==> src/rtl/output_port_scheduler.sv <==
// Round-robin, credit-gated scheduler that shares one router output link among
// the N/S/E/W input handlers and the cache read-return path (index 0..4).
module output_port_scheduler #(
  parameter int DEST_W  = 8,
  parameter int NET_W   = 4,
  parameter int DATA_W  = 32,
  parameter int CREDITS = 4
) (
  input  logic                  clk,
  input  logic                  reset,
  input  logic [4:0]            req,
  input  logic [5*DEST_W-1:0]   req_dest,
  input  logic [5*NET_W-1:0]    req_src,
  input  logic [4:0]            req_read,
  input  logic [4:0]            req_write,
  input  logic [5*DATA_W-1:0]   req_data,
  output logic [4:0]            grant,
  input  logic                  credit_return,
  output logic                  out_valid,
  output logic [DEST_W-1:0]     out_dest,
  output logic [NET_W-1:0]      out_src,
  output logic                  out_read,
  output logic                  out_write,
  output logic [DATA_W-1:0]     out_data,
  output logic [3:0]            credit_cnt,
  output logic                  credit_err
);

  localparam logic [3:0] CRED_MAX = 4'(CREDITS);

  logic [2:0]        rr_ptr_q, rr_ptr_d;
  logic [3:0]        credit_q, credit_d;
  logic              err_q, err_d;
  logic              valid_q, valid_d;
  logic              read_q, read_d;
  logic              write_q, write_d;
  logic [DEST_W-1:0] dest_q, dest_d;
  logic [NET_W-1:0]  src_q, src_d;
  logic [DATA_W-1:0] data_q, data_d;

  logic       any_grant;
  logic [2:0] sel;
  logic [3:0] cand;

  // Search starts at rr_ptr and wraps 4 -> 0; no grant while in reset or out of credit.
  always_comb begin
    grant     = '0;
    sel       = '0;
    any_grant = 1'b0;
    cand      = '0;
    if (!reset && credit_q != 4'd0) begin
      for (int off = 0; off < 5; off++) begin
        cand = {1'b0, rr_ptr_q} + 4'(off);
        if (cand >= 4'd5) cand = cand - 4'd5;
        if (!any_grant && req[cand[2:0]]) begin
          any_grant        = 1'b1;
          sel              = cand[2:0];
          grant[cand[2:0]] = 1'b1;
        end
      end
    end
  end

  always_comb begin
    rr_ptr_d = rr_ptr_q;
    credit_d = credit_q;
    err_d    = err_q;
    valid_d  = 1'b0;
    read_d   = 1'b0;
    write_d  = 1'b0;
    dest_d   = dest_q;
    src_d    = src_q;
    data_d   = data_q;

    if (any_grant) begin
      rr_ptr_d = (sel == 3'd4) ? 3'd0 : sel + 3'd1;
      valid_d  = 1'b1;
      read_d   = req_read[sel];
      write_d  = req_write[sel];
      dest_d   = req_dest[sel*DEST_W +: DEST_W];
      src_d    = req_src[sel*NET_W +: NET_W];
      data_d   = req_data[sel*DATA_W +: DATA_W];
    end

    // A return at full count is a downstream protocol error; the count saturates.
    if (credit_return && credit_q == CRED_MAX) err_d = 1'b1;

    if (any_grant && !credit_return) begin
      credit_d = credit_q - 4'd1;
    end else if (!any_grant && credit_return && credit_q != CRED_MAX) begin
      credit_d = credit_q + 4'd1;
    end
  end

  always_ff @(posedge clk) begin
    if (reset) begin
      rr_ptr_q <= '0;
      credit_q <= CRED_MAX;
      err_q    <= 1'b0;
      valid_q  <= 1'b0;
      read_q   <= 1'b0;
      write_q  <= 1'b0;
      dest_q   <= '0;
      src_q    <= '0;
      data_q   <= '0;
    end else begin
      rr_ptr_q <= rr_ptr_d;
      credit_q <= credit_d;
      err_q    <= err_d;
      valid_q  <= valid_d;
      read_q   <= read_d;
      write_q  <= write_d;
      dest_q   <= dest_d;
      src_q    <= src_d;
      data_q   <= data_d;
    end
  end

  assign out_valid  = valid_q;
  assign out_read   = read_q;
  assign out_write  = write_q;
  assign out_dest   = dest_q;
  assign out_src    = src_q;
  assign out_data   = data_q;
  assign credit_cnt = credit_q;
  assign credit_err = err_q;

endmodule

==> config.mk <==
export PLATFORM = asap7
export DESIGN_NAME = output_port_scheduler
export DESIGN_NICKNAME = d
export VERILOG_FILES = /design/src/rtl/output_port_scheduler.sv
export SDC_FILE = /design/constraint.sdc
export NUM_CORES = 1
export LEC_CHECK = 0
export ABC_AREA = 1
export BUFFER_PORTS_ARGS = -buffer_cell BUFx4_ASAP7_75t_R
export CAP_MARGIN = 20
export CORE_MARGIN = 3
export CORE_UTILIZATION = 25
export CORNER = TC
export DETAILED_ROUTE_END_ITERATION = 10
export PLACE_DENSITY_LB_ADDON = 0.08
export SLEW_MARGIN = 20
export SYNTH_ARGS = -nofsm -noshare
export SYNTH_HDL_FRONTEND = slang
export SYNTH_SLANG_ARGS = --single-unit
==> constraint.sdc <==
# times in ps, capacitances in fF
create_clock -name clk -period 1378 [get_ports clk]
set_clock_uncertainty 15 [all_clocks]
set_input_delay 275.6 -clock clk [delete_from_list [all_inputs] [get_ports clk]]
set_output_delay 275.6 -clock clk [all_outputs]
set_load 10 [all_outputs]
---- Yosys cells after proc, flatten, opt, wreduce, memory -nomap -nowiden ----
Cells that the tools add are included.
word-level totals
  bits in registers ....................... 55
  output and inout bits ................... 57
  bits in latches ......................... 0
  logic and storage cells ................. 136
  ROM bits ................................ 0
  bits of input ports ..................... 238
  memory bits (writable) .................. 0
  memories ................................ 0
cells by class
  magnitude comparators ................... 16
  bitwise logic cells ..................... 5
  multipliers ............................. 0
  shift operators ......................... 3
  muxes and demuxes ....................... 64
  $add $sub $neg .......................... 12
  equality and inequality tests ........... 3
  reduce and logical (&&, ||, !) cells .... 24
  divide/modulo/power cells ............... 0
operators with widths
  operator               number
  $shiftx A160 B9 Y32    1
  $mux W3                17
  $mux W5                10
  $shiftx A40 B7 Y8      1
  $lt A3 B4 Y1 const B   6
  $mux W1                23
  $bmux W1 S3            7
  $or A5 B5 Y5           4
  $shiftx A20 B6 Y4      1
  $ge A4 B3 Y1 const B   4
  $demux W1 S3           5
  $ge A3 B1 Y1 const B   5
  $sub A3 B3 Y3 const B  5
  $logic_and A1 B1 Y1    14
  $add A3 B2 Y4 const B  2
  $mux W4                2
  $logic_not A1 Y1       7
  $add A3 B1 Y4 const B  1
  $add A3 B3 Y4 const B  1
  $add A4 B1 Y4 const B  1
  $eq A4 B3 Y1 const B   1
  $ne A4 B3 Y1 const B   1
  $reduce_bool A4 Y1     1
  $sub A4 B1 Y4 const B  1
  other kinds (6)        6

---- Depth between registers and ports, before layout ----
Gate-level depths: netlist of run 1.
  depth after elaboration ................. 28
  mapped depth ............................ 20
  depth with buffers taken out ............ 17

---- Worst setup path before layout of run 1 ----
No wires, ideal clock.
  path kind ............................... input-to-output
  start point ............................. input port req[1]
  end point ............................... output port grant[3]
  data required time ...................... 1087.4 ps
  cell stages on the path ................. 13
  buffers on the path ..................... 2
  arrival ................................. 578.8 ps
  path slack .............................. 508.6 ps
  path through ............................ INVx1 AO21x1 AND2x2 AOI21x1 AOI21x1 INVx2 NOR3x2 NAND3x1 NOR2x1 OAI21x1 NOR2x1 BUFx3 BUFx3
on the way
  word-level cells in the longest chain between the ends .. 20
  elaborated cells on any way between the ends .. 40
  those cells by class .................... 28 x mux; 4 x bitwise; 8 x reduce/logical
ends and longest elaborated chain
  element                        RTL line  RTL
  start: declaration             11        input logic [4:0] req,
  $bmux W1 S3                    55        if (!any_grant && req[cand[2:0]]) begin
  $mux W1 (implied by the code)  55
  $mux W1                        55
  $mux W1                        51        if (!reset && credit_q != 4'd0) begin
  $logic_not A1 Y1               55
  $logic_and A1 B1 Y1            55
  $mux W1                        55
  $mux W1                        51
  [4 not listed]                 --
  $logic_not A1 Y1               55
  $logic_and A1 B1 Y1            55
  $mux W1                        55
  $mux W1                        51
  $logic_not A1 Y1               55
  $logic_and A1 B1 Y1            55
  $mux W5 (*)                    55
  $mux W5 (*)                    51
  end: declaration               17        output logic [4:0] grant,
Mark *: on every way between the ends. The rest lies on a longest branch, timed or not. The select of a mux whose other input is x is not followed.

---- Worst setup path in the final report of run 1 ----
Same ends and word-level chain as after synthesis.

==> results of run 1 <==
## registers in the layout (all words and copies together) (netlist names)
register    flops
credit_err      1
out_dest        8
out_data       32
out_write       1
out_valid       1
credit_cnt      4
out_read        1
rr_ptr_q        3
out_src         4
## area by class of cell
cell class	count	area (µm²)	area share, %
tap	134	3.907	3.390
clock inverter	1	0.07290	0.06325
sequential	55	16.04	13.92
inverter	126	5.570	4.832
clock buffer	6	0.5832	0.5060
timing repair buffer	302	30.82	26.74
multi-input combinational	553	58.26	50.55
## worst max-delay path, stage by stage
cell and delay [ps]:
BUFx4 21, INVx1 21, AO21x1 27, AND2x2 21
AOI21x1 13, AOI21x1 23, INVx2 22, NOR3x2 24
NAND3x1 31, NOR2x1 19, OAI21x1 19, BUFx3 52
NOR2x1 30, BUFx4 44
## stage by stage
step                setup slack, ps  hold slack [ps]  total power [mW]  area, µm²
floorplan                     508.6            71.35            0.4935      84.20
global placement              421.8            54.37            0.5924      114.6
detailed placement            413.5            54.51            0.5905      114.6
CTS                           413.6            54.75            0.6131      115.3
global route                  395.2            57.28            0.6341      115.3
finish                        417.1            53.76            0.6040      115.3
## cells by family after synthesis
kind of cell,after synthesis
compound gates,331
simple gates,218
buf+inv,180
xor+xnor,3
fa+ha+maj,1
flops,55
## cells in the mapped netlist
library cell  instances  area [µm²]
NAND2x1             160       14.00
AOI21x1             155       18.08
INVx1               124       5.424
OAI21x1             106       12.36
DFFHQNx1             55       16.04
OA21x2               50       5.103
BUFx2                38       2.770
NOR2x1               37       3.237
AO21x1               11      0.9623
BUFx3                10      0.8748
OR3x1                 6      0.5249
AND3x1                5      0.4374
AND2x2                4      0.3499
BUFx4f                4      0.4666
NAND3x1               4      0.6415
AOI221x1              2      0.4082
INVx2                 2      0.1166
OAI22x1               2      0.2916
XNOR2x2               2      0.3208
AND4x1                1      0.1021
AO31x2                1      0.2333
AO32x1                1      0.1166
AOI211x1              1      0.1750
AOI22x1               1      0.1458
BUFx4                 1      0.1021
BUFx6f                1      0.1458
FAx1                  1      0.2041
NOR3x2                1      0.2916
OA211x2               1      0.1166
XOR2x2                1      0.1604
## where the power goes
group / switching [mW] / leakage (nW) / total, mW / internal [mW]
logic: 0.317 / 90.2 / 0.482 / 0.165
clock network: 0.0158 / 0.742 / 0.0234 / 0.00769
registers: 0.0101 / 12.4 / 0.0988 / 0.0888
total: 0.343 / 103 / 0.604 / 0.261
## per-layer routing
layer,vias to the layer above,track usage [%]
M4,216,4.019
M3,419,10.82
M2,3874,12.69
M5,0,6.398
M7,-,0
M1,3050,-
M6,0,0
## how the worst max path moves through the flow
stage / depth (start not counted) / end / start / slack (ps)
3_3_place_gp: 14 / grant[2] / req[1] / 422
3_5_place_dp: 14 / grant[2] / req[1] / 413
2_1_floorplan: 13 / grant[3] / req[1] / 509
4_1_cts: 14 / grant[2] / req[1] / 414
5_1_grt: 14 / grant[2] / req[1] / 395
6_report: 14 / grant[3] / req[1] / 417
==> flow_summary_export.csv, run 1 <==
group,metric,value,unit
floorplanning,core_area,331.2,µm²
detailed_routing,routed_wl,3426,µm
global_route,grt_max_degree,92,
placed_design,hpwl,2830,µm
timing,rsz0062_at_grt,"false",
pwr,peakVddDrop,1.286,mV
placed_design,portBuffers,294,
detailed_routing,wl_per_cell,2.911,µm
critical_path,cp-start-kind,"primary input",
detailed_routing,postRouteAntennaNets,0,
worst_hold_path,hp-class,"reg -> reg",
timing,hold_viol,0,
logic_synthesis,synth_fp_nets,1027,
detailed_routing,routed-via-count,7559,
detailed_routing,drt_first_iter_violations,85,
floorplanning,num_rows,67,
cells_and_area,n_antenna_cell,0,
global_route,grt_pass1_vias,7165,
clocking,post_cts_resize_count,0,
critical_path,crit_required,1087,ps
logic_synthesis,ys_seq_area_share,19.05,%
worst_hold_path,min_from,"out_data[20]",
floorplanning,die_x,24.35,µm
worst_hold_path,hold_end,"out_data[20]",
cells_and_area,mostFrequentLayoutCells,"299 x BUFx4, 160 x NAND2x1, 155 x AOI21x1",
logic_synthesis,ys_ff_latch,55,
timing,fin_crit_sh,69.73,%
timing,tightest_slew,218.7,ps
floorplanning,dieArea,593.0,µm²
critical_path,ff2ff_path_depth,15,
logic_synthesis,synth_xor_area_share,0.5714,%
floorplanning,initial_core_util,25.43,%
flow_run,cap_violations,0,
global_route,grt_pass1_wl,4756,µm
logic_synthesis,synthAdderAreaFrac,0.2424,%
pwr,p_per_area,5240,nW/µm²
pwr,p_leak,103.3,nW
placed_design,place_congestion,0.5543,
cells_and_area,area.growth.synth_to_final,36.88,%
detailed_routing,route.m3.wl,1264,µm
timing,fin_setup_tns,0,ps
clocking,cts_tree,"done",
global_route,grtUsageTotal,6.749,%
clocking,cts_max_level,2,
logic_synthesis,ys_types,30,
critical_path,rr_endpoint,"out_dest[4]",
logic_synthesis,syn_area,84.20,µm²
timing,finalCriticalPeriod,960.9,ps
logic_synthesis,yosys.area_share.simple,23.26,%
logic_synthesis,synth_comb_area_leader,"compound AO/OA/AOI/OAI gates",
critical_path,worstPathArrival,670,ps
global_route,grt.overflow.total,0,
detailed_routing,wl_m2,1179,µm
floorplanning,io_pins,295,
clocking,cts_setup_buffers,0,
cells_and_area,layout_commonest_cell,"BUFx4",
cells_and_area,final_nets,1282,
clocking,cts.sinks,55,
timing,slew_headroom,31.66,%
clocking,clock_path_buffers,2,
critical_path,end_kind,"output port",
clocking,clock_latency,62,ps
critical_path,worst-r2r-setup-slack,606,ps
critical_path,r2r_start,"rr_ptr_q[1]",
floorplanning,die_h,24.35,µm
run_status,status,"finished, final reports clean",
critical_path,crit_type,"in -> out",
detailed_routing,dr_wl_m4,404,µm
timing,finalSetupViolations,0,
cells_and_area,drive_above_1_share,35.76,%
logic_synthesis,syn-instance-count,788,
cells_and_area,final_cell_count_no_fill,1177,
clocking,cts-root-buf,"BUFx4",
cells_and_area,n_fill_cell,1751,
clocking,clk_pin_slew,31,ps
logic_synthesis,yosysWarnings,1,
timing,max_freq,1041,MHz
clocking,ctsHoldBuffers,0,
clocking,cts_made_buffers,5,
cells_and_area,utilization,34.80,%
detailed_routing,vias_per_cell,6.422,
detailed_routing,drc,0,
timing,slew_violations,0,
worst_hold_path,hold-path-cell-count,3,
detailed_routing,dr.max_layer_used,"M5",
placed_design,dp_cells,1170,
detailed_routing,firstDrtPassIters,4,
critical_path,critPathMaxFanout,23,
logic_synthesis,syn_area_per_cell,0.1069,µm²
logic_synthesis,synth-compound-area-share,45.13,%
Note: power is estimated with default switching activity, not from simulation.
==> run 2, diff against run 1 <==
- clock period: 1378 -> 780 ps (I/O delays scaled with it)
==> run 2 against run 1 <==
Die area unchanged. Combinational power up 78%. Worst setup slack worse by 360 ps. Clock-buffer cell count up 1. Global-route usage up 0.071 points. Utilization up 0.35 points. Critical path depth down 1. Via count up 1.4%. Register-to-register slack worse by 470 ps. Non-clock buffer count up 5. Cell count up 0.51%. Critical path type is now reg -> out. Critical endpoint unchanged. Wire length up 0.50%.
==> flow_summary_export.csv, run 2 (same netlist as run 1, synthesis figures left out) <==
group,metric,value,unit
run_status,status,"finished, final reports clean",
placed_design,hpwl,2830,µm
global_route,grt.overflow.total,0,
cells_and_area,largest_register_ffs,32,
clocking,clock_path_buffers,2,
floorplanning,num_rows,67,
detailed_routing,vias_per_cell,6.479,
worst_hold_path,hp-class,"reg -> reg",
timing,slew_headroom,20.80,%
critical_path,end_kind,"output port",
critical_path,cpPeakStageDelay,94,ps
clocking,clk_pin_slew,32,ps
placed_design,preCtsSetupSlack,95.19,ps
detailed_routing,postRouteAntennaNets,0,
critical_path,worst-r2r-setup-slack,135,ps
critical_path,crit_required,609,ps
timing,rsz0062_at_grt,"false",
pwr,p_int,0.4670,mW
clocking,post_cts_resize_count,0,
pwr,p_sw,0.6091,mW
detailed_routing,firstDrtPassIters,2,
clocking,cts_setup_buffers,0,
detailed_routing,drt_first_iter_violations,75,
pwr,seq_power_share,16.1,%
cells_and_area,layout_commonest_cell,"BUFx4",
cells_and_area,final_nets,1287,
clocking,cts_max_level,2,
timing,hold_slack,54.02,ps
placed_design,portBuffers,294,
timing,finalCriticalPeriod,720.7,ps
clocking,cts_made_buffers,5,
global_route,grt_pass1_wl,4821,µm
clocking,ctsHoldBuffers,0,
floorplanning,initial_core_util,25.43,%
timing,finalSetupViolations,0,
clocking,cts-root-buf,"BUFx4",
timing,fin_ws,59.31,ps
critical_path,ff2ff_path_depth,18,
cells_and_area,drive_above_1_share,36.13,%
pwr,swShare,56.60,%
critical_path,r2r_start,"rr_ptr_q[2]",
flow_run,cap_violations,0,
floorplanning,die_h,24.35,µm
pwr,p_leak,105.2,nW
critical_path,critPathLaunch,"rr_ptr_q[2]",
pwr,clkPwrFrac,4.1,%
cells_and_area,n_antenna_cell,0,
detailed_routing,wl_per_cell,2.910,µm
cells_and_area,area.growth.synth_to_final,38.27,%
timing,tightest_slew,253.4,ps
critical_path,worstPathArrival,550,ps
floorplanning,die_x,24.35,µm
critical_path,rr_endpoint,"out_data[6]",
critical_path,critical_path.endpoint,"grant[3]",
floorplanning,dieArea,593.0,µm²
timing,hold_viol,0,
cells_and_area,mostFrequentLayoutCells,"299 x BUFx4, 160 x NAND2x1, 155 x AOI21x1",
global_route,grt_pass1_vias,7307,
global_route,grtUsageTotal,6.820,%
pwr,peakVddDrop,2.457,mV
timing,fin_crit_sh,92.40,%
critical_path,cpMostUsedCell,"NOR2x1",
detailed_routing,routed-via-count,7665,
pwr,p_per_area,9243,nW/µm²
critical_path,critPathMaxFanout,9,
floorplanning,core_area,331.2,µm²
clocking,cts.sinks,55,
timing,slew_violations,0,
detailed_routing,drc,0,
detailed_routing,routed_wl,3443,µm
placed_design,place_congestion,0.5571,
critical_path,crit_chain,"INVx2 -> NOR2x1 -> NOR2x1 -> AND2x2 -> AOI21x1 -> AOI21x1 -> INVx2 -> NOR3x2 -> NAND3x1 -> NOR2x1 -> OAI21x1 -> NOR2x1 -> BUFx4",
critical_path,crit_type,"reg -> out",
clocking,cts_tree,"done",
pwr,comb_power_share,79.8,%
critical_path,cp_slowest_cell,"DFFHQNx1",
clocking,clock_latency,61,ps
critical_path,cp-start-kind,"flip-flop",
cells_and_area,n_fill_cell,1763,
cells_and_area,final_cell_count_no_fill,1183,
global_route,grt_max_degree,92,
placed_design,dp_cells,1173,
timing,max_freq,1388,MHz
floorplanning,io_pins,295,
timing,fin_setup_tns,0,ps
-- run 2: cell types whose count changed in the layout (fill, tap and decap cells not counted) --
cell / change
BUFx6f: +2
INVx5: +1
INVx3: -1
BUFx16f: +2
BUFx3: +1
BUFx4f: +1
-- run 2: area by class of cell --
type                    instances  area [µm²]  share of cell area [%]
multi-input cells             553       58.26                   50.04
repair buffers                307       31.84                   27.35
flip-flops and latches         55       16.04                   13.78
clock buffers                   7      0.6998                  0.6011
well taps                     134       3.907                   3.356
inverters                     126       5.570                   4.784
clock inverters                 1      0.1021                 0.08766
-- run 2: metal layers --
layer	part of all wire, %	wire, µm	GRT usage [%]
M7	0	0	0
M4	12	419	3.927
M2	35	1197	13.28
M6	0	0	0
M5	16	567	6.338
M3	37	1259	10.73
-- run 2: power by group through the flow --
stage | clock (mW) | combinational [mW] | sequential (mW)
final | 0.0442 | 0.859 | 0.173
after global placement | 0 | 0.871 | 0.178
after global routing | 0.0491 | 0.904 | 0.175
after CTS | 0.0465 | 0.871 | 0.173
after detailed placement | 0 | 0.869 | 0.178
after floorplan | 0 | 0.698 | 0.174
-- run 2: critical path: cells and delay by family, from the launching register on --
kind	cells	cell delay [ps]
DFF	1	94
AOI/OAI and AO/OA	3	87
and+or+nand+nor	7	197
buffers and inverters	3	102
-- run 2: per-stage QoR --
stage | area (µm²) | utilization [%] | power (mW)
detailed placement | 115.0 | 34.72 | 1.047
global placement | 115.0 | 34.72 | 1.049
finish | 116.4 | 35.16 | 1.076
CTS | 115.8 | 34.96 | 1.090
global route | 116.4 | 35.16 | 1.128
floorplan | 84.20 | - | 0.8718
-- run 2: how the worst min path moves through the flow --
stage / from / to / slack [ps] / cells past startpoint
floorplan: rr_ptr_q[1] / rr_ptr_q[1] / 71 / 3
detailed placement: out_dest[0] / out_dest[0] / 55 / 3
finish: out_dest[4] / out_dest[4] / 54 / 3
CTS: out_data[25] / out_data[25] / 55 / 3
global placement: out_data[27] / out_data[27] / 54 / 3
global route: out_dest[2] / out_dest[2] / 57 / 3
